**src/rtl/mdu_pkg.sv**
```systemverilog
// mdu_pkg: shared definitions for the iterative multiply/divide unit.
//   - operation encodings presented on the mdu op port
//   - FSM state type
//   - default width and end-to-end latency (start edge to done edge)
package mdu_pkg;

  localparam int MDU_WIDTH = 32;
  // start sample edge through result edge, counted inclusively
  localparam int MDU_LAT   = MDU_WIDTH + 2;

  localparam logic [1:0] MDU_MULTU = 2'b00;
  localparam logic [1:0] MDU_MULT  = 2'b01;
  localparam logic [1:0] MDU_DIVU  = 2'b10;
  localparam logic [1:0] MDU_DIV   = 2'b11;

  typedef enum logic [1:0] {
    MDU_IDLE = 2'b00,
    MDU_CALC = 2'b01,
    MDU_FIX  = 2'b10
  } mdu_state_t;

endpackage

```
**src/rtl/mdu_negate.sv**
```systemverilog
// mdu_negate: conditional two's-complement of a WIDTH-bit value.
//   neg      : 1 = output ~din + carry_in, 0 = pass din through
//   carry_in : 1 for a plain negation; for the upper half of a wide
//              negation it is the borrow-free carry out of the lower half
//   din      : value in
//   dout     : value out
module mdu_negate #(
  parameter int WIDTH = 32
) (
  input  logic             neg,
  input  logic             carry_in,
  input  logic [WIDTH-1:0] din,
  output logic [WIDTH-1:0] dout
);

  // Inverting and adding the carry gives the two's complement; chaining
  // two of these (upper carry_in = lower half is zero) negates a 2*WIDTH value.
  always_comb begin
    dout = din;
    if (neg) begin
      dout = ~din + {{(WIDTH-1){1'b0}}, carry_in};
    end
  end

endmodule

```
**src/rtl/mdu.sv**
```systemverilog
// mdu: iterative multiply/divide unit beside the EX stage.
//   clk, rst (sync, active-low)
//   start, op[1:0]   : launch MULTU/MULT/DIVU/DIV, sampled only in IDLE
//   a, b             : rs / rt operands (dividend / divisor for divides)
//   hi_we, lo_we,
//   wdata            : MTHI/MTLO writes, honoured only in IDLE
//   busy             : high while an operation is in flight (CALC, FIX)
//   done             : one-cycle pulse after HI/LO take a result
//   hi, lo           : architectural HI/LO registers
module mdu
  import mdu_pkg::*;
#(
  parameter int WIDTH = 32
) (
  input  logic             clk,
  input  logic             rst,
  input  logic             start,
  input  logic [1:0]       op,
  input  logic [WIDTH-1:0] a,
  input  logic [WIDTH-1:0] b,
  input  logic             hi_we,
  input  logic             lo_we,
  input  logic [WIDTH-1:0] wdata,
  output logic             busy,
  output logic             done,
  output logic [WIDTH-1:0] hi,
  output logic [WIDTH-1:0] lo
);

  localparam int CW = (WIDTH > 1) ? $clog2(WIDTH) : 1;

  mdu_state_t         state, next_state;
  logic [CW-1:0]      count;
  logic               div_op;
  logic               res_neg;
  logic               rem_neg;
  logic               div_zero;
  logic [2*WIDTH-1:0] acc;
  logic [WIDTH-1:0]   mag_b;
  logic [WIDTH-1:0]   hi_q, lo_q;
  logic               done_q;

  logic               a_neg, b_neg;
  logic [WIDTH-1:0]   mag_a_in, mag_b_in;
  logic [WIDTH:0]     mul_sum;
  logic [WIDTH:0]     div_shift;
  logic [WIDTH:0]     div_diff;
  logic [2*WIDTH-1:0] acc_next;
  logic               hi_neg, hi_carry;
  logic [WIDTH-1:0]   hi_res, lo_res;

  // Signed ops work on magnitudes; the signs are re-applied in FIX.
  assign a_neg = op[0] & a[WIDTH-1];
  assign b_neg = op[0] & b[WIDTH-1];

  mdu_negate #(.WIDTH(WIDTH)) u_neg_a (
    .neg(a_neg), .carry_in(1'b1), .din(a), .dout(mag_a_in)
  );

  mdu_negate #(.WIDTH(WIDTH)) u_neg_b (
    .neg(b_neg), .carry_in(1'b1), .din(b), .dout(mag_b_in)
  );

  // One iteration of either datapath over the shared accumulator. Multiply
  // keeps {partial product, remaining multiplier bits} and shifts right;
  // divide keeps {partial remainder, dividend/quotient bits} and shifts left,
  // using the top WIDTH+1 bits as the restoring trial remainder.
  always_comb begin
    mul_sum   = {1'b0, acc[2*WIDTH-1:WIDTH]} + (acc[0] ? {1'b0, mag_b} : '0);
    div_shift = acc[2*WIDTH-1:WIDTH-1];
    div_diff  = div_shift - {1'b0, mag_b};
    acc_next  = {mul_sum, acc[WIDTH-1:1]};
    if (div_op) begin
      if (div_diff[WIDTH]) begin
        acc_next = {div_shift[WIDTH-1:0], acc[WIDTH-2:0], 1'b0};
      end else begin
        acc_next = {div_diff[WIDTH-1:0], acc[WIDTH-2:0], 1'b1};
      end
    end
  end

  // Result sign fix-up. For a product the two halves form one wide negation,
  // so the upper half only gets the +1 when the lower half was zero. For a
  // divide the halves are independent (remainder follows the dividend sign).
  always_comb begin
    hi_neg   = div_op ? rem_neg : res_neg;
    hi_carry = div_op ? 1'b1 : (acc[WIDTH-1:0] == '0);
  end

  mdu_negate #(.WIDTH(WIDTH)) u_neg_lo (
    .neg(res_neg), .carry_in(1'b1), .din(acc[WIDTH-1:0]), .dout(lo_res)
  );

  mdu_negate #(.WIDTH(WIDTH)) u_neg_hi (
    .neg(hi_neg), .carry_in(hi_carry), .din(acc[2*WIDTH-1:WIDTH]), .dout(hi_res)
  );

  // State register; reset aborts anything in flight.
  always_ff @(posedge clk) begin
    if (!rst) begin
      state <= MDU_IDLE;
    end else begin
      state <= next_state;
    end
  end

  // Next state and busy. CALC leaves after the iteration at count zero,
  // FIX always lasts one cycle.
  always_comb begin
    next_state = state;
    busy       = 1'b0;
    case (state)
      MDU_IDLE: begin
        if (start) begin
          next_state = MDU_CALC;
        end
      end
      MDU_CALC: begin
        busy = 1'b1;
        if (count == '0) begin
          next_state = MDU_FIX;
        end
      end
      MDU_FIX: begin
        busy       = 1'b1;
        next_state = MDU_IDLE;
      end
      default: begin
        next_state = MDU_IDLE;
      end
    endcase
  end

  // Datapath registers. MT writes land only in IDLE and may share the cycle
  // with a launch; the result written in FIX overwrites both halves anyway.
  // Divide by zero naturally leaves the dividend as remainder, so only LO
  // needs forcing to all-ones.
  always_ff @(posedge clk) begin
    if (!rst) begin
      hi_q     <= '0;
      lo_q     <= '0;
      done_q   <= 1'b0;
      count    <= '0;
      acc      <= '0;
      mag_b    <= '0;
      div_op   <= 1'b0;
      res_neg  <= 1'b0;
      rem_neg  <= 1'b0;
      div_zero <= 1'b0;
    end else begin
      done_q <= 1'b0;
      case (state)
        MDU_IDLE: begin
          if (hi_we) begin
            hi_q <= wdata;
          end
          if (lo_we) begin
            lo_q <= wdata;
          end
          if (start) begin
            div_op   <= op[1];
            acc      <= {{WIDTH{1'b0}}, mag_a_in};
            mag_b    <= mag_b_in;
            res_neg  <= op[0] & (a[WIDTH-1] ^ b[WIDTH-1]);
            rem_neg  <= a_neg;
            div_zero <= op[1] & (b == '0);
            count    <= CW'(WIDTH - 1);
          end
        end
        MDU_CALC: begin
          acc <= acc_next;
          if (count != '0) begin
            count <= count - 1'b1;
          end
        end
        MDU_FIX: begin
          hi_q   <= hi_res;
          lo_q   <= div_zero ? '1 : lo_res;
          done_q <= 1'b1;
        end
        default: begin
        end
      endcase
    end
  end

  assign hi   = hi_q;
  assign lo   = lo_q;
  assign done = done_q;

endmodule

```
**config.mk**
```make
export PLATFORM = asap7
export DESIGN_NAME = mdu
export DESIGN_NICKNAME = d
export VERILOG_FILES = /design/src/rtl/mdu_pkg.sv /design/src/rtl/mdu_negate.sv /design/src/rtl/mdu.sv
export SDC_FILE = /design/constraint.sdc
export NUM_CORES = 1
export LEC_CHECK = 0
export ABC_AREA = 1
export BUFFER_PORTS_ARGS = -buffer_cell BUFx2_ASAP7_75t_R
export CAP_MARGIN = 20
export CORE_AREA = 1 1 33.2 33.4
export CORNER = TC
export CTS_BUF_LIST = BUFx8_ASAP7_75t_R
export CTS_CLUSTER_DIAMETER = 40
export CTS_CLUSTER_SIZE = 12
export DETAILED_ROUTE_END_ITERATION = 16
export DIE_AREA = 0 0 34.2 34.4
export MAX_ROUTING_LAYER = M5
export PLACE_DENSITY = 0.53
export SLEW_MARGIN = 20
export SYNTH_ARGS = -nofsm -noshare
export SYNTH_HDL_FRONTEND = slang
export SYNTH_SLANG_ARGS = --single-unit
```
**constraint.sdc**
```tcl
# times in ps, capacitances in fF
create_clock -name clk -period 1090 [get_ports clk]
set_input_delay 218 -clock clk [delete_from_list [all_inputs] [get_ports clk]]
set_output_delay 218 -clock clk [all_outputs]
set_load 2 [all_outputs]
```
**asap7_excerpts/config.mk**
```make
# From asap7/config.mk (excerpt)
# A value set with ?= is a default, which the design's own settings replace.
export DONT_USE_CELLS          = *x1p*_ASAP7* *xp*_ASAP7*
export DONT_USE_CELLS          += SDF* ICG*
export MIN_ROUTING_LAYER       ?= M2
export MIN_CLK_ROUTING_LAYER   ?= M4
export MAX_ROUTING_LAYER       ?= M7
```
**asap7_excerpts/tech.lef**
```lef
# From asap7/lef/asap7_tech_1x_201209.lef (excerpt)
LAYER M1
  TYPE ROUTING ;
  DIRECTION VERTICAL ;
  PITCH 0.036 ;
  WIDTH 0.018 ;
END M1
LAYER M2
  TYPE ROUTING ;
  DIRECTION HORIZONTAL ;
  WIDTH 0.018 ;
  PITCH 0.045 0.036 ;
END M2
LAYER M3
  TYPE ROUTING ;
  DIRECTION VERTICAL ;
  PITCH 0.036 ;
  WIDTH 0.018 ;
END M3
LAYER M4
  TYPE ROUTING ;
  DIRECTION HORIZONTAL ;
  PITCH 0.048 ;
  WIDTH 0.024 ;
END M4
LAYER M5
  TYPE ROUTING ;
  DIRECTION VERTICAL ;
  PITCH 0.048 ;
  WIDTH 0.024 ;
END M5
LAYER M6
  TYPE ROUTING ;
  DIRECTION HORIZONTAL ;
  PITCH 0.064 ;
  WIDTH 0.032 ;
END M6
LAYER M7
  TYPE ROUTING ;
  DIRECTION VERTICAL ;
  PITCH 0.064 ;
  WIDTH 0.032 ;
  TYPE ROUTING ;
  DIRECTION VERTICAL ;
END M7
# From asap7/lef/asap7sc7p5t_28_R_1x_220121a.lef (excerpt)
SITE asap7sc7p5t
  CLASS CORE ;
  SIZE 0.054 BY 0.270 ;
END asap7sc7p5t
```
**asap7_excerpts/setRC.tcl**
```tcl
# From asap7/setRC.tcl (excerpt)
# Resistance in kohm and capacitance in fF, per um of wire. Final timing uses extracted values instead.
set_layer_rc -layer M2 -resistance 4.62311E-02 -capacitance 1.84542E-01
set_layer_rc -layer M3 -resistance 3.63251E-02 -capacitance 1.53955E-01
set_layer_rc -layer M4 -resistance 2.03083E-02 -capacitance 1.89434E-01
set_layer_rc -layer M5 -resistance 1.93005E-02 -capacitance 1.71593E-01
set_layer_rc -layer M6 -resistance 1.18619E-02 -capacitance 1.76146E-01
set_layer_rc -layer M7 -resistance 1.25311E-02 -capacitance 1.47030E-01
set_wire_rc -signal -resistance 3.23151E-02 -capacitance 1.73323E-01
set_wire_rc -clock -resistance 5.13971E-02 -capacitance 1.44549E-01
```
**asap7_excerpts/cells.lib**
```liberty
/* Excerpt of the cell library that the flow read, with its values unchanged. Cells: for some kinds
   of gate, the type with the most total area after synthesis of run 1. It also covers part of the
   worst setup path after synthesis of run 1. Some of that path's arcs have their delay table, in
   full. Further tables are examples, with their first few index points only. Units and nominal
   conditions, the same in each file, are given once. Everything else is left out. */
/* asap7/lib/NLDM/asap7sc7p5t_AO_RVT_TT_nldm_211120.lib.gz */
library (asap7sc7p5t_AO_RVT_TT_nldm_211120) {
  delay_model : table_lookup;
  capacitive_load_unit (1,ff);
  leakage_power_unit : "1pW";
  time_unit : "1ps";
  voltage_unit : "1V";
  input_threshold_pct_fall : 50;
  input_threshold_pct_rise : 50;
  nom_temperature : 25;
  nom_voltage : 0.7;
  output_threshold_pct_fall : 50;
  output_threshold_pct_rise : 50;
  slew_lower_threshold_pct_fall : 10;
  slew_lower_threshold_pct_rise : 10;
  slew_upper_threshold_pct_fall : 90;
  slew_upper_threshold_pct_rise : 90;
  operating_conditions (PVT_0P7V_25C) {
    process : 1;
    temperature : 25;
    voltage : 0.7;
  }
  cell (AOI21x1_ASAP7_75t_R) {
    area : 0.11664;
    leakage_power () {
      value : 126.959;
    }
    pin (Y) {
      direction : output;
      function : "(!A1 * !B) + (!A2 * !B)";
    }
    pin (A1) {
      direction : input;
      capacitance : 1.11252;
      rise_capacitance : 1.09883;
      fall_capacitance : 1.11252;
    }
    pin (A2) {
      direction : input;
      capacitance : 0.963289;
      rise_capacitance : 0.963289;
      fall_capacitance : 0.962465;
    }
    pin (B) {
      direction : input;
      capacitance : 1.13437;
      rise_capacitance : 1.13437;
      fall_capacitance : 1.1324;
    }
  }
}
/* asap7/lib/NLDM/asap7sc7p5t_OA_RVT_TT_nldm_211120.lib.gz */
library (asap7sc7p5t_OA_RVT_TT_nldm_211120) {
  lu_table_template (delay_template_7x7_x1) {
    variable_1 : input_net_transition;
    variable_2 : total_output_net_capacitance;
  }
  cell (OAI21x1_ASAP7_75t_R) {
    area : 0.11664;
    leakage_power () {
      value : 140.085;
    }
    pin (Y) {
      direction : output;
      function : "(!A1 * !A2) + (!B)";
      timing () {
        related_pin : "A2";
        timing_sense : negative_unate;
        timing_type : combinational;
        cell_fall (delay_template_7x7_x1) {
          index_1 ("5, 10, 20, 40, 80, 160, 320");
          index_2 ("0.72, 1.44, 2.88, 5.76, 11.52, 23.04, 46.08");
          values ( \
            "7.93771, 10.0274, 14.1564, 22.3488, 38.6922, 71.3622, 136.674", \
            "9.15038, 11.2579, 15.4091, 23.6117, 39.9646, 72.624, 137.934", \
            "11.1191, 13.4981, 17.8524, 26.0543, 42.4635, 75.1129, 140.378", \
            "14.0621, 16.9359, 21.9755, 30.9006, 47.2554, 79.7916, 145.194", \
            "17.9028, 21.7487, 28.0838, 38.6772, 56.7831, 89.4328, 155.082", \
            "22.6691, 27.8013, 36.4449, 50.1675, 72.1214, 108.749, 174.267", \
            "28.2211, 35.3071, 47.0391, 65.5644, 94.2023, 138.655, 212.516" \
          );
        }
      }
    }
    pin (A1) {
      direction : input;
      capacitance : 1.1124;
      rise_capacitance : 1.1124;
      fall_capacitance : 1.09705;
    }
    pin (A2) {
      direction : input;
      capacitance : 0.952497;
      rise_capacitance : 0.952497;
      fall_capacitance : 0.952422;
    }
    pin (B) {
      direction : input;
      capacitance : 1.25069;
      rise_capacitance : 1.24855;
      fall_capacitance : 1.25069;
    }
  }
}
/* asap7/lib/NLDM/asap7sc7p5t_SEQ_RVT_TT_nldm_220123.lib */
library (asap7sc7p5t_SEQ_RVT_TT_nldm_220123) {
  power_lut_template (passive_power_template_7x1) {
    variable_1 : input_transition_time;
  }
  cell (DFFHQNx1_ASAP7_75t_R) {
    area : 0.2916;
    leakage_power () {
      value : 229.737;
    }
    pin (QN) {
      direction : output;
      function : "IQN";
    }
    pin (CLK) {
      direction : input;
      capacitance : 0.474736;
      rise_capacitance : 0.474467;
      fall_capacitance : 0.474736;
      internal_power () {
        when : "(!D * !QN)";
        fall_power (passive_power_template_7x1) {
          index_1 ("5, 10, 20");
          values ( \
            "0.573837, 0.570405, 0.564506" \
          );
        }
      }
    }
    pin (D) {
      direction : input;
      capacitance : 0.558822;
      rise_capacitance : 0.558822;
      fall_capacitance : 0.555706;
    }
    ff (IQN,IQNN) {
      clocked_on : "CLK";
      next_state : "!D";
    }
  }
}
/* asap7/lib/NLDM/asap7sc7p5t_SIMPLE_RVT_TT_nldm_211120.lib.gz */
library (asap7sc7p5t_SIMPLE_RVT_TT_nldm_211120) {
  lu_table_template (delay_template_7x7_x1) {
    variable_1 : input_net_transition;
    variable_2 : total_output_net_capacitance;
  }
  cell (AND3x1_ASAP7_75t_R) {
    area : 0.08748;
    pin (Y) {
      direction : output;
      function : "(A * B * C)";
      timing () {
        related_pin : "B";
        timing_sense : positive_unate;
        timing_type : combinational;
        cell_rise (delay_template_7x7_x1) {
          index_1 ("5, 10, 20, 40, 80, 160, 320");
          index_2 ("0.72, 1.44, 2.88, 5.76, 11.52, 23.04, 46.08");
          values ( \
            "22.9573, 26.7061, 33.1734, 44.982, 67.8443, 113.285, 204.001", \
            "24.1001, 27.8392, 34.2918, 46.1185, 68.9829, 114.424, 205.138", \
            "26.3619, 30.0796, 36.5231, 48.3377, 71.2109, 116.645, 207.375", \
            "30.2558, 34.1009, 40.6426, 52.5282, 75.4107, 120.863, 211.598", \
            "36.0929, 39.9638, 46.6283, 58.6928, 81.8073, 127.282, 218.033", \
            "44.0733, 48.1499, 54.9234, 67.0659, 90.2441, 136.11, 226.82", \
            "55.2132, 59.7234, 66.812, 79.244, 102.313, 148.075, 239.221" \
          );
        }
      }
    }
    pin (A) {
      direction : input;
      capacitance : 0.589755;
      rise_capacitance : 0.589102;
      fall_capacitance : 0.589755;
    }
    pin (B) {
      direction : input;
      capacitance : 0.553015;
      rise_capacitance : 0.553015;
      fall_capacitance : 0.541101;
    }
    pin (C) {
      direction : input;
      capacitance : 0.55229;
      rise_capacitance : 0.55229;
      fall_capacitance : 0.539277;
    }
  }
  cell (NAND2x1_ASAP7_75t_R) {
    area : 0.08748;
    leakage_power () {
      value : 91.2355;
    }
    pin (Y) {
      direction : output;
      function : "(!A) + (!B)";
    }
    pin (A) {
      direction : input;
      capacitance : 0.990183;
      rise_capacitance : 0.990183;
      fall_capacitance : 0.953971;
    }
    pin (B) {
      direction : input;
      capacitance : 0.990331;
      rise_capacitance : 0.988843;
      fall_capacitance : 0.990331;
    }
  }
  cell (XOR2x2_ASAP7_75t_R) {
    area : 0.16038;
    leakage_power () {
      value : 239.295;
    }
    pin (Y) {
      direction : output;
      function : "(A * !B) + (!A * B)";
    }
    pin (A) {
      direction : input;
      capacitance : 0.920837;
      rise_capacitance : 0.839147;
      fall_capacitance : 0.920837;
    }
    pin (B) {
      direction : input;
      capacitance : 0.972031;
      rise_capacitance : 0.972031;
      fall_capacitance : 0.964337;
    }
  }
}
```
======== After elaboration in Yosys (flattened, before gate mapping) ========
Index checks and enable logic that the tools add are counted.
word-level totals
  bits in registers ....................... 172
  input bits .............................. 103
cells by class
  add/subtract/negate cells ............... 7
  equal/unequal tests ..................... 7
  muxes and demuxes ....................... 24
  bitwise operators ....................... 9
  reduce and logical (&&, ||, !) cells .... 14
operators with widths
  operator                                              count
  2-to-1 mux 32 bit                                     8
  2-to-1 mux 64 bit                                     3
  inverter 32 bit                                       4
  case mux 32 bit (2 select lines)                      2
  case mux 64 bit (2 select lines)                      1
  adder 32 x 1 -> 32 bit (second input constant)        3
  logical NOT 32 bit                                    2
  adder 32 x 32 -> 33 bit                               1
  subtractor 33 x 32 -> 33 bit                          1
  adder 32 x 1 -> 32 bit                                1
  2-to-1 mux 5 bit                                      2
  inequality test 2 bit (second input constant)         5
  case mux 5 bit (2 select lines)                       1
  AND reduction 2 bit                                   5
  logical NOT 5 bit                                     1
  nonzero test 5 bit                                    1
  subtractor 5 x 1 -> 5 bit (second input constant)     1
  AND 1 bit                                             4
  2-to-1 mux 1 bit                                      4
  2-to-1 mux 2 bit                                      2
  case mux 2 bit (2 select lines)                       1
  nonzero test 2 bit                                    2
  AND reduction 3 bit                                   1
  equality test 2 x 1 -> 1 bit (second input constant)  1
  other kinds (4)                                       4

======== Logic depth before layout (Yosys ltp) ========
Gate-level depths: netlist of run 1.
  word-level depth ........................ 5
  gate-level depth with buffers ........... 15
  gate-level depth less buffers ........... 15

======== Cells and area by module ========
Synthesis of run 1 repeated with hierarchy kept, for this count alone.
unflattened totals
  cell total of the unflattened synthesis .. 2951
  area, all modules ....................... 322.757 um2
modules (own cells, without submodules)
  module      instances  cells an instance  area each (um2)
  mdu         1          2159               237.027
  mdu_negate  4          198                21.433

======== Worst setup path before layout of run 1 ========
Ideal clock, no wire load.
  kind .................................... input port to flip-flop
  start point ............................. in a[0]
  end point ............................... reg acc[24]
  setup time .............................. 20.6 ps
  data arrival time ....................... 479.3 ps
  setup slack ............................. 590.0 ps
  stages on the path ...................... 9
  buffers on the path ..................... 0
  cell sequence ........................... INVx1 -> AND3x1 -> AND3x1 -> AND4x1 -> NAND2x1 -> OAI21x1 -> AND2x2 -> OAI21x1 -> AOI21x1
on the way
  longest elaborated chain between the ends .. 5
RTL lines
  item                              line              RTL
  start, declared                   mdu.sv:19         input logic [WIDTH-1:0] a,
  inverter 32 bit                   mdu_negate.sv:21  dout = ~din + {{(WIDTH-1){1'b0}}, carry_in};
  adder 32 x 1 -> 32 bit            mdu_negate.sv:21
  2-to-1 mux 32 bit                 mdu_negate.sv:20  if (neg) begin
  2-to-1 mux 64 bit                 mdu.sv:160        if (start) begin
  case mux 64 bit (2 select lines)  mdu.sv:152        case (state)
  end signal, assigned              mdu.sv:162        acc <= {{WIDTH{1'b0}}, mag_a_in};
  end signal, assigned              mdu.sv:171        acc <= acc_next;
  end, declared                     mdu.sv:38         logic [2*WIDTH-1:0] acc;
Every way passes these cells. The select of a mux whose other input is x is not followed.
A chain may end at the register's enable or synchronous reset.

======== Worst setup path after layout of run 1 ========
  start point ............................. reg res_neg
  end point ............................... reg hi_q[20] (netlist: hi[20])
on the way
  longest elaborated chain between the ends .. 3
RTL lines
  item                              line              RTL
  start, declared                   mdu.sv:35         logic res_neg;
  start signal, assigned            mdu.sv:164        res_neg <= op[0] & (a[WIDTH-1] ^ b[WIDTH-1]);
  2-to-1 mux 1 bit                  mdu.sv:86         hi_neg = div_op ? rem_neg : res_neg;
  2-to-1 mux 32 bit                 mdu_negate.sv:20
  case mux 32 bit (2 select lines)  mdu.sv:152
  end signal, assigned              mdu.sv:155        hi_q <= wdata;
  end signal, assigned              mdu.sv:177        hi_q <= hi_res;
  end, declared                     mdu.sv:40         logic [WIDTH-1:0] hi_q, lo_q;
Every way passes these cells.

======== Use of the excerpt's cells after synthesis of run 1 ========
cells by type
  cell type                      count  area (um2)
  DFFHQNx1                       172    50.155
  AOI21x1                        242    28.227
  OAI21x1                        218    25.428
  NAND2x1                        267    23.357
  XOR2x2                         137    21.972
  AND3x1                         62     5.424
  types not in the excerpt (38)  1526   132.241
  all cells                      2624   286.803

======== Worst setup path after synthesis of run 1, arc by arc ========
Ideal clock, no wire load.
launch
  kind .................................... input port to flip-flop
  input arrival ........................... 218.0 ps
arcs
  cell type  arc    edge in and out  slew at the input (ps)  fanout  output load (fF)  cell delay (ps)  arrival at the output (ps)
  INVx1      A->Y   fall->rise       0.0                     4       2.25              11.3             229.3
  AND3x1     B->Y   rise->rise       21.6                    5       3.28              38.5             267.8
  AND3x1     A->Y   rise->rise       34.3                    7       4.04              44.6             312.4
  AND4x1     A->Y   rise->rise       40.9                    3       2.99              47.2             359.6
  NAND2x1    B->Y   rise->fall       34.3                    5       3.67              24.1             383.8
  OAI21x1    A2->Y  fall->rise       30.7                    5       4.65              32.6             416.3
  AND2x2     B->Y   rise->rise       49.0                    4       4.50              38.0             454.3
  OAI21x1    A2->Y  rise->fall       25.6                    1       0.96              12.8             467.1
  AOI21x1    A2->Y  fall->rise       15.3                    1       0.56              12.3             479.3
end of the path
  data arrival time ....................... 479.3 ps
  data required time ...................... 1069.4 ps
  setup slack ............................. 590.0 ps

==> results.md, run 1 <==
- For this run the aggregate overflow at the end of global routing stands at 0.
- The H-tree was split into 4 levels.
- The number of placement rows is 119.
- In the post-synthesis netlist, the biggest area contributors are DFFHQNx1 17%, AOI21x1 9.8%, AO21x1 8.9%.
- The number of diodes is 0.
- The synthesized netlist occupies a cell area of 287 um^2.
- The async set-reset flop share out of synthesis is 0.
- The dominant cell type by area after synthesis is DFFHQNx1.
- The number of failing setup endpoints in the final timing report is 0.
- The number of global-route vias before repair came to 19900.
- The final setup TNS is 0 ps.
- After synthesis, the mean cell area works out to 0.109 um^2.
- STA classifies the critical path startpoint as a flip-flop.
- The proportion of synthesized chip area in sequential cells is 0.175.
- After detailed routing, the average wire length per cell comes to 2.83 um.
- From left edge to right edge, the die measures 34.2 um.
- After technology mapping, the gate count stands at 2624.
- After clock tree synthesis, the setup repair step added 0 buffers.
- In the final layout, the share of cells above drive strength 1 is 0.251.
- Clock-pin slew was measured on the worst setup and hold paths at 20 ps.
- Of the post-synthesis cell area, the dominant cell type holds 0.175.
- The total die area is 1180 um^2.
- After detailed routing, the number of vias per cell comes to 7.46.
- The number of filler instances in the final layout is 5121.
- The topmost layer with routed signal wires is M5.
- The flop and latch count out of synthesis is 172.
- For this run, the detailed router's first-pass iteration total came to 4.
- The placeable core area is 1030 um^2.
- The CTS tree is done.
- The worst-case IR drop observed on VDD is 0.960 mV.
- The yosys synthesis warning count is 1.
- In this run the remaining antenna-violating nets after routing total 0.
- For this design the static power due to leakage is 268 nW.
- The M4 wire length is 610 um.
- The count of final hold-check violations was 0.
- In this run the worst hold path is classified as flip-flop to flip-flop.
- The final weighted congestion in routability-driven placement is 0.678.
- Wire segments on M3 add up to 4250 um in the final route.
- The fraction of the cycle the final worst path needs is 0.539.
- The number of max-slew violations in the final report was 0.
- The tree is rooted in a BUFx8.
- The worst slew slack as a fraction of its limit is 0.199.
- Sorting the synthesized cells by how often they occur yields 333 x INVx1, 293 x AO21x1, 267 x NAND2x1.
- The total non-filler cell area in the finished layout is 304 um^2.
- For the pin with the worst max-slew slack, the measured transition is 256 ps.
- In the routed design, unresolved DRC markers number 0.
- Data arrives at the worst endpoint at 647 ps.
- On the final layout, the worst hold slack is 58.5 ps.
- The cell with the most instances after synthesis is INVx1.
- Relative to the synthesized area, the layout overhead comes to 5.96%.
- The number of nets in the synthesized netlist is 2729.
- The clock skew is 8.73 ps.
- The first global-routing pass estimated 12300 um of wire.
- The routed via count is 22400.
- The worst path in the final design needs a cycle of 588 ps, including I/O delays and setup.
- Max-cap violations in this run came to 0.
- The HPWL after detailed placement is 7020 um.
- Setup repair after global routing left no endpoint under its margin.
- The net count of the finished layout is 2798.
- The routed length on M2 is 3430 um.
- The most used flip-flop cell after synthesis is DFFHQNx1.
- The count of buffers from port buffering is 168.
- The placed cell area is 297 um^2.
- Entering global routing, the biggest net connects 67 pins.
- The run finished with clean final reports.
- For this block, the routed nets add up to 8500 um of wire.
- STA puts the critical path data required time at 1149 ps.
- For the worst-skew pair, the clock arrives at the later sink with an insertion delay of 73 ps.
- In this run the deepest clock path goes through 2 buffers.
- The worst setup path is of the flip-flop to flip-flop kind.
- The number of different library cells used by synthesis comes to 44.
- Derived from the worst setup path, the maximum achievable clock frequency is 1700 MHz.
- The clock sink count is 172.
- In this run, post-CTS repair resized a total of 0 instances.
- For this run, the number of standard cells in the final layout without fillers is 3004.
- In this run the worst path has a maximum fanout of 23.
- The cell count after placement is 2971.
- Power spread over the standard cell area amounts to 2390 nW/um^2.
- The cts-stage hold buffer count is 0.
- The number of buffers inserted during clock tree synthesis is 17.
- The total global routing track utilization is 0.111.
- The starting DRC count in detailed routing is 272.
- The I/O pin total is 169.
- The die is 34.4 um tall.
- STA classifies the critical path endpoint as a flip-flop.
- For this configuration, the core starts out at a cell density of 0.278.
## metal layers
metal,vias up,GRT usage
M1,8755,-
M6,0,-
M7,-,-
M5,0,0.0168
M3,973,0.179
M4,172,0.0212
M2,12500,0.195
## report_power, final
group	internal [mW]	switching (mW)	total, mW
clock network	0.0690	0.0881	0.157
registers	0.211	0.0274	0.238
logic	0.142	0.188	0.331
total	0.422	0.304	0.726
## kinds of logic (layout without fill, tap and decap cells)
family	count (synthesis)	in the layout	synth area share
flops	172	172	0.175
buf+inv	487	569	0.0995
simple gates	888	888	0.289
compound gates	906	906	0.341
fa+ha+maj	4	4	0.00234
xor+xnor	167	167	0.0935
## path summary, 6_finish.rpt
path                 start       end  slack, ps  cells after the start
setup / recovery   res_neg    hi[20]        502                      8
hold / removal    count[4]  state[1]         58                      1
setup reg to reg   res_neg    hi[20]        502                      8
hold reg to reg   count[4]  state[1]         58                      1
## stage by stage
step	power, mW	utilization	setup WS, ps
global route	0.750	0.294	478
CTS	0.726	0.294	510
floorplan	0.528	-	590
global placement	0.573	0.287	444
finish	0.726	0.294	502
detailed placement	0.575	0.288	497
## area by class of cell
cell class                      instances  area [um^2]  area share
Multi-Input combinational cell       1965          208       0.685
Sequential cell                       172         50.2       0.165
Inverter                              347         15.5      0.0510
Timing Repair Buffer                  190         14.8      0.0487
Tap cell                              298         8.69      0.0286
Clock buffer                           19         3.32      0.0109
Clock inverter                         13         3.25      0.0107
## cell usage in the layout (no fill, tap or decap), types with 5 or more instances in the layout
cell type | synthesis | layout
AND2x2 | 138 | 138
AND3x1 | 62 | 62
AND4x1 | 13 | 13
AO21x1 | 293 | 292
AO22x1 | 28 | 28
AO32x1 | 8 | 8
AOI211x1 | 10 | 10
AOI21x1 | 242 | 242
AOI221x1 | 6 | 6
BUFx2 | 90 | 168
BUFx3 | 19 | 14
BUFx6f | 15 | 7
BUFx8 | 2 | 19
DFFHQNx1 | 172 | 170
INVx1 | 333 | 330
INVx2 | 13 | 16
NAND2x1 | 267 | 267
NAND2x2 | 18 | 18
NAND3x1 | 30 | 30
NOR2x1 | 237 | 237
NOR2x2 | 17 | 17
NOR3x1 | 8 | 8
OA211x2 | 6 | 6
OA21x2 | 85 | 85
OAI21x1 | 218 | 218
OAI22x1 | 8 | 8
OR2x2 | 5 | 5
OR3x1 | 80 | 80
OR4x1 | 6 | 6
XNOR2x2 | 28 | 28
XOR2x2 | 137 | 137
## worst max-delay path, cell delays in order (launching register included)
cell and delay (ps):
DFFHQNx1 115, INVx1 137, NAND2x1 19, OA21x2 56, INVx1 92, OAI21x1 63
NAND2x1 31, XOR2x1 25, AO21x2 21
## registers in the layout (all words and copies together), names as in the netlist, 2 cells and up
register  cells
lo           32
acc          64
count         5
mag_b        32
hi           32
state         2
Note: power is estimated with default switching activity, not from simulation.
==> run 2: changes to the inputs <==
Clock period 1090 ps to 590 ps, I/O delays scaled along.
==> run 2 against run 1 <==
Effect of this change:
- die area is the same
- critical path type is now flip-flop to output pin
- critical path depth shrank 2
- wire length grew 0.29%
- power grew 85%
- flip-flop and latch count is the same
- non-clock buffer count grew 11
- register-to-register slack lost 390 ps
- clock power grew 86%
- combinational power grew 87%
- cell count grew 0.37%
- setup slack lost 400 ps
==> results.md, run 2 (synthesized netlist as in run 1, its figures left out) <==
- Run status: finished, final reports clean (unchanged).
- The shortest clock period the worst path allows after layout is 492 ps.
- The highest fanout seen on the critical path is 23 (unchanged).
- The total die area is 1180 um^2 (unchanged).
- The cell count of the worst hold path is 1 (unchanged).
- The iteration count of the initial detailed-routing pass is 4 (unchanged).
- Most used cells in the layout excluding fill and tap cells: 330 x INVx1, 292 x AO21x1, 267 x NAND2x1, 242 x AOI21x1, 237 x NOR2x1 (unchanged).
- The fraction of final layout cells with drive strength greater than 1 was 0.254 (was 0.251).
- The number of diodes was 0 (unchanged).
- The length of routed M3 wiring was 4310 um (was 4250 um).
- The power density over the cells is 4420 nW/um^2 (was 2390 nW/um^2).
- The peak supply drop is 1.62 mV (was 0.960 mV).
- The multi-input logic area is 208 um^2 (unchanged).
- The minimum setup slack among reg-to-reg paths is 110 ps (was 502 ps).
- The floorplan die height is 34.4 um (unchanged).
- The I/O pin total is 169 (unchanged).
- The number of levels the H-tree was split into came to 4 (unchanged).
- The starting DRC count in detailed routing came to 250 (was 272).
- The placeable core area was 1030 um^2 (unchanged).
- The reported max-cap violation count is 0 (unchanged).
- The clock sink count was 172 (unchanged).
- The number of global-route vias before repair is 19600 (was 19900).
- The count of nets after finishing was 2809 (was 2798).
- The number of filler instances in the final layout was 5089 (was 5121).
- The routed length on M2 is 3460 um (was 3430 um).
- The worst slew slack as a fraction of its limit came to 0.288 (was 0.199).
- The per-cell routed wire length came to 2.83 um (about the same).
- The type of the worst setup path is flip-flop to output pin (was flip-flop to flip-flop).
- The type of destination of the critical path is an output pin (was flip-flop).
- The count of final hold-check violations was 0 (unchanged).
- The final setup TNS was 0 ps (unchanged).
- The most common cell after layout, fill and taps aside is INVx1 (unchanged).
- The classification of the worst-slack hold path is flip-flop to flip-flop (unchanged).
- The nature of the critical path startpoint was a flip-flop (unchanged).
- The total global routing track utilization is 0.111 (about the same).
- The CTS tree was done (unchanged).
- The end of the worst register-to-register path is acc[36] (was hi[20]).
- The M4 wire length was 527 um (was 610 um).
- The worst-skew pair later-pin latency is 79 ps (was 73 ps).
- The aggregate global routing overflow came to 0 (unchanged).
- The number of failing setup endpoints in the final timing report is 0 (unchanged).
- The clock transition at the register clock pins on the worst setup and hold paths after CTS is 21 ps (was 20 ps).
- The core utilization of the finished layout is 0.295 (was 0.294).
- The slew of the pin with the lowest slew margin is 228 ps (was 256 ps).
- The maximum number of pins on one net before global-route repair came to 66 (was 67).
- The DRC violation count after routing was 0 (unchanged).
- The arrival time of the worst setup path is 374 ps (was 647 ps).
- The hold-critical path endpoint is state[1] (unchanged).
- The number of buffers inserted during clock tree synthesis was 17 (unchanged).
- The first-pass GRT wire length is 12300 um (about the same).
- Unrepaired setup endpoints after global routing: false (unchanged).
- The cts-stage hold buffer count is 0 (unchanged).
- The start point of the worst min-delay path is count[4] (unchanged).
- The effective utilization at floorplan is 0.278 (unchanged).
- The HPWL after detailed placement is 7020 um (about the same).
- The number of placement rows came to 119 (unchanged).
- The count of buffers from port buffering was 168 (unchanged).
- The remaining antenna violation count is 0 (unchanged).
- The number of flip-flops in the largest register is 64 (unchanged).
- The routed via count came to 22400 (about the same).
- The via density per instance is 7.42 (was 7.46).
- The buffer depth of the longest clock path is 2 (unchanged).
- The worst reg-to-reg path cell count is 13 (was 8).
- The clock skew is 11.9 ps (was 8.73 ps).
- The static leakage is 269 nW (was 268 nW).
- The total routed wirelength is 8530 um (was 8500 um).
- The worst reg2reg path startpoint is acc[31] (was res_neg).
- The area added between synthesis and finish came to 6.26% (was 5.96%).
- The most flop-heavy register is acc (unchanged).
- Of the available clock period, the critical path in the final layout requires 0.834.
- The origin of the worst setup path is state[1] (was res_neg).
- The number of max-slew violations in the final report came to 0 (unchanged).
- The number of gates given a new drive strength after cts was 0 (unchanged).
- The power consumption was 1.35 mW (was 726 uW).
- The required time reported for the critical path endpoint came to 472 ps (was 1149 ps).
- The post-CTS setup-driven buffer insertion count is 0 (unchanged).
- The buffer cell driving the clock tree root is BUFx8 (unchanged).
- The final weighted congestion in routability-driven placement is 0.671 (was 0.678).
- The maximum operating frequency is 2030 MHz.
- The area taken by flip-flops and latches is 50.2 um^2 (unchanged).
- The horizontal die dimension is 34.2 um (unchanged).
==> run 2: report_power, final <==
group	leakage (nW)	switching (mW)	internal, mW
clock	6.71	0.172	0.119
sequential	38.8	0.0466	0.389
combinational	223	0.357	0.261
total	269	0.576	0.770
==> run 2: worst max-delay path, stage by stage (launching register included) <==
cell and delay [ps]:
DFFHQNx1 71, INVx1 24, NOR2x1 35, BUFx3 45, INVx2 53, NAND2x1 36
BUFx2 28
==> run 2: metrics by stage <==
stage | area, um^2 | cells | setup WS (ps) | hold slack (ps)
2_1_floorplan | 287 | 2624 | 190 | 57.6
3_3_place_gp | 298 | 2983 | 116 | 60.8
3_5_place_dp | 298 | 2983 | 112 | 61.7
4_1_cts | 305 | 3015 | 93.8 | 61.6
5_1_grt | 305 | 3015 | 78.7 | 59.7
6_report | 305 | 3015 | 98.1 | 61.8
==> run 2: area by class of cell <==
type / instances / share of cell area
multi-input cells: 1965 / 0.683
well taps: 298 / 0.0285
clock buffers: 17 / 0.00976
clock inverters: 15 / 0.0123
repair buffers: 201 / 0.0510
flip-flops and latches: 172 / 0.165
inverters: 347 / 0.0508
==> run 2: metal layers <==
| layer | track usage | vias to the layer above | share of wire |
|---|---|---|---|
| M7 | - | - | 0 |
| M6 | - | 0 | 0 |
| M5 | 0.0176 | 0 | 0.026 |
| M4 | 0.0184 | 169 | 0.062 |
| M3 | 0.180 | 875 | 0.51 |
| M2 | 0.197 | 12500 | 0.41 |
| M1 | - | 8777 | - |
==> run 2: how the worst max path moves through the flow <==
stage,to,slack [ps],depth (start not counted)
final,busy,98,6
after global routing,busy,79,6
after CTS,busy,94,6
after detailed placement,acc[32],112,13
after global placement,acc[32],116,13
after floorplan,acc[24],190,9
==> run 3: changes to the inputs <==
Settings changed: PLACE_DENSITY 0.53 to 0.55.
Clock period 590 ps to 445 ps, I/O delays scaled along.
==> run 3 against run 2 <==
Effect of this change:
- sequential share of layout area down 0.54 points
- critical path depth up 5
- global-route usage up 0.43 points
- critical endpoint is now acc[47]
- first-iteration DRC count up 42%
- power up 34%
- largest cell class unchanged
==> results.md, run 3 (synthesized netlist as in run 1, its figures left out) <==
- Run status: finished, final reports clean (unchanged).
- Series of cell instances along the critical path: BUFx6f, NOR2x1, XOR2x2, NAND2x1, NOR2x1, NAND3x1, AOI21x1, OR3x1, AOI21x1, AOI21x1, OAI21x1 (was INVx1, NOR2x1, BUFx3, INVx2, NAND2x1, BUFx2).
- The I/O pin total is 169 (unchanged).
- The floorplan die height is 34.4 um (unchanged).
- The total non-filler cell area in the finished layout is 315 um^2 (was 305 um^2).
- The placed cell area is 309 um^2 (was 298 um^2).
- The routed via count came to 23500 (was 22400).
- The number of failing setup endpoints in the final timing report is 0 (unchanged).
- The clock sink count is 172 (unchanged).
- The via density per instance was 7.51 (was 7.42).
- The placeable core area came to 1030 um^2 (unchanged).
- The classification of the worst-slack hold path is input port to flip-flop (was flip-flop to flip-flop).
- In this design, the critical path's most frequently occurring cell is AOI21x1.
- The arrival time of the worst setup path was 478 ps (was 374 ps).
- The most flop-heavy register is acc (unchanged).
- The reported max-cap violation count is 0 (unchanged).
- The setup slack after layout was 22.1 ps (was 98.1 ps).
- The number of flip-flops in the largest register was 64 (unchanged).
- The number of placement rows is 119 (unchanged).
- The number of filler instances in the final layout is 5197 (was 5089).
- The cts-stage hold buffer count is 0 (unchanged).
- The type of the worst setup path is flip-flop to flip-flop (was flip-flop to output pin).
- The worst slew slack as a fraction of its limit came to 0.351 (was 0.288).
- The worst-case setup slack after placement is 19.2 ps (was 112 ps).
- The first-pass GRT wire length came to 12800 um (was 12300 um).
- The slew of the pin with the lowest slew margin is 208 ps (was 228 ps).
- The origin of the worst setup path is acc[0] (was state[1]).
- The clock skew is 10.8 ps (was 11.9 ps).
- The area taken by flip-flops and latches is 50.2 um^2 (unchanged).
- The buffer depth of the longest clock path is 2 (unchanged).
- The final setup TNS came to 0 ps (unchanged).
- The nature of the critical path startpoint is a flip-flop (unchanged).
- The HPWL after detailed placement is 7360 um (was 7020 um).
- The multi-input logic area is 208 um^2 (unchanged).
- The number of max-slew violations in the final report came to 0 (unchanged).
- The length of routed M3 wiring is 4360 um (was 4310 um).
- The horizontal die dimension was 34.2 um (unchanged).
- The buffer cell driving the clock tree root was BUFx8 (unchanged).
- The number of global-route vias before repair is 20800 (was 19600).
- The area added between synthesis and finish is 9.85% (was 6.26%).
- The number of buffer and inverter instances along the worst setup path is 1 (was 4).
- The required time reported for the critical path endpoint is 500 ps (was 472 ps).
- The maximum number of pins on one net before global-route repair came to 75 (was 66).
- The worst-skew pair later-pin latency is 76 ps (was 79 ps).
- The number of diodes came to 0 (unchanged).
- The peak supply drop is 2.39 mV (was 1.62 mV).
- The per-cell routed wire length is 2.82 um (was 2.83 um).
- The count of final hold-check violations is 0 (unchanged).
- The minimum setup slack among reg-to-reg paths was 22 ps (was 110 ps).
- The highest fanout seen on the critical path was 15 (was 23).
- The routed length on M2 is 3590 um (was 3460 um).
- The clock transition at the register clock pins on the worst setup and hold paths after CTS came to 22 ps (was 21 ps).
- The static leakage is 290 nW (was 269 nW).
- The aggregate global routing overflow is 0 (unchanged).
- The effective utilization at floorplan is 0.278 (unchanged).
- The most common cell after layout, fill and taps aside was INVx1 (unchanged).
- The type of destination of the critical path is a flip-flop (was output pin).
- The final weighted congestion in routability-driven placement was 0.711 (was 0.671).
- The start point of the worst min-delay path is wdata[31] (was count[4]).
- The count of nets after finishing is 2925 (was 2809).
- Dividing the final minimum period by the clock period gives 0.950.
- The iteration count of the initial detailed-routing pass is 4 (unchanged).
- The worst reg2reg path startpoint is acc[0] (was acc[31]).
- The total die area was 1180 um^2 (unchanged).
- The number of buffers inserted during clock tree synthesis was 17 (unchanged).
- The shortest clock period the worst path allows after layout is 423 ps.
- The remaining antenna violation count is 0 (unchanged).
- Unrepaired setup endpoints after global routing: false (unchanged).
- The DRC violation count after routing is 0 (unchanged).
- Derived from the worst setup path, the maximum achievable clock frequency is 2360 MHz.
- The number of gates given a new drive strength after cts is 0 (unchanged).
- The total global routing track utilization is 0.116 (was 0.111).
- The power density over the cells is 5730 nW/um^2 (was 4420 nW/um^2).
- The peak per-stage delay on the critical path is 83 ps (was 71 ps).
- The M4 wire length was 629 um (was 527 um).
- The CTS tree was done (unchanged).
- Most used cells in the layout excluding fill and tap cells: 330 x INVx1, 292 x AO21x1, 267 x NAND2x1, 242 x AOI21x1, 237 x NOR2x1 (unchanged).
- The starting DRC count in detailed routing is 355 (was 250).
- The cell with the largest stage delay on the worst path is DFFHQNx2 (was DFFHQNx1).
- The count of buffers from port buffering was 168 (unchanged).
- The fraction of final layout cells with drive strength greater than 1 is 0.284 (was 0.254).
- The post-CTS setup-driven buffer insertion count is 0 (unchanged).
- The cell family with the largest share of critical-path delay is simple AND/OR/NAND/NOR gates (was buffers and inverters).
- The total routed wirelength was 8840 um (was 8530 um).
- The number of levels the H-tree was split into is 4 (unchanged).
[run 3: path summary, 6_finish.rpt]
kind                            endpoint  cells after the start
worst min register to register  state[1]                      1
worst max register to register   acc[47]                     11
worst max-delay path             acc[47]                     11
worst min-delay path              lo[31]                      3
[run 3: report_power, final]
group | internal, mW | total (mW) | switching (mW) | leakage [nW]
Sequential | 0.516 | 0.561 | 0.0453 | 38.8
Combinational | 0.371 | 0.869 | 0.498 | 245
Clock | 0.154 | 0.374 | 0.220 | 6.34
Total | 1.04 | 1.80 | 0.763 | 290
[run 3: through the flow]
step	power, mW	hold slack, ps	utilization	std cells
3_5_place_dp	1.45	61.4	0.299	3099
3_3_place_gp	1.44	60.9	0.299	3099
4_1_cts	1.81	35.4	0.305	3130
6_report	1.80	42.2	0.305	3130
5_1_grt	1.86	34.9	0.305	3130
2_1_floorplan	1.29	57.6	-	2624
[run 3: worst reg2reg max path, delay by kind of cell (launching register included)]
kind	cells	stage delay, ps
XOR/XNOR	1	39
AO/OA/AOI/OAI	4	74
buffers and inverters	1	35
AND/OR/NAND/NOR	5	177
flip-flops	1	83
[run 3: routing by layer]
layer	track usage	vias up	part of all wire
M1	-	9008	-
M6	-	0	0
M7	-	-	0
M3	0.184	1153	0.49
M2	0.209	13200	0.41
M5	0.0188	0	0.029
M4	0.0187	177	0.071
[run 3: cell type report]
| cell class | count | area share |
|---|---|---|
| Clock buffer | 17 | 0.00944 |
| Tap cell | 298 | 0.0276 |
| Sequential cell | 172 | 0.159 |
| Inverter | 347 | 0.0491 |
| Multi-Input combinational cell | 1965 | 0.661 |
| Clock inverter | 14 | 0.0106 |
| Timing Repair Buffer | 317 | 0.0832 |
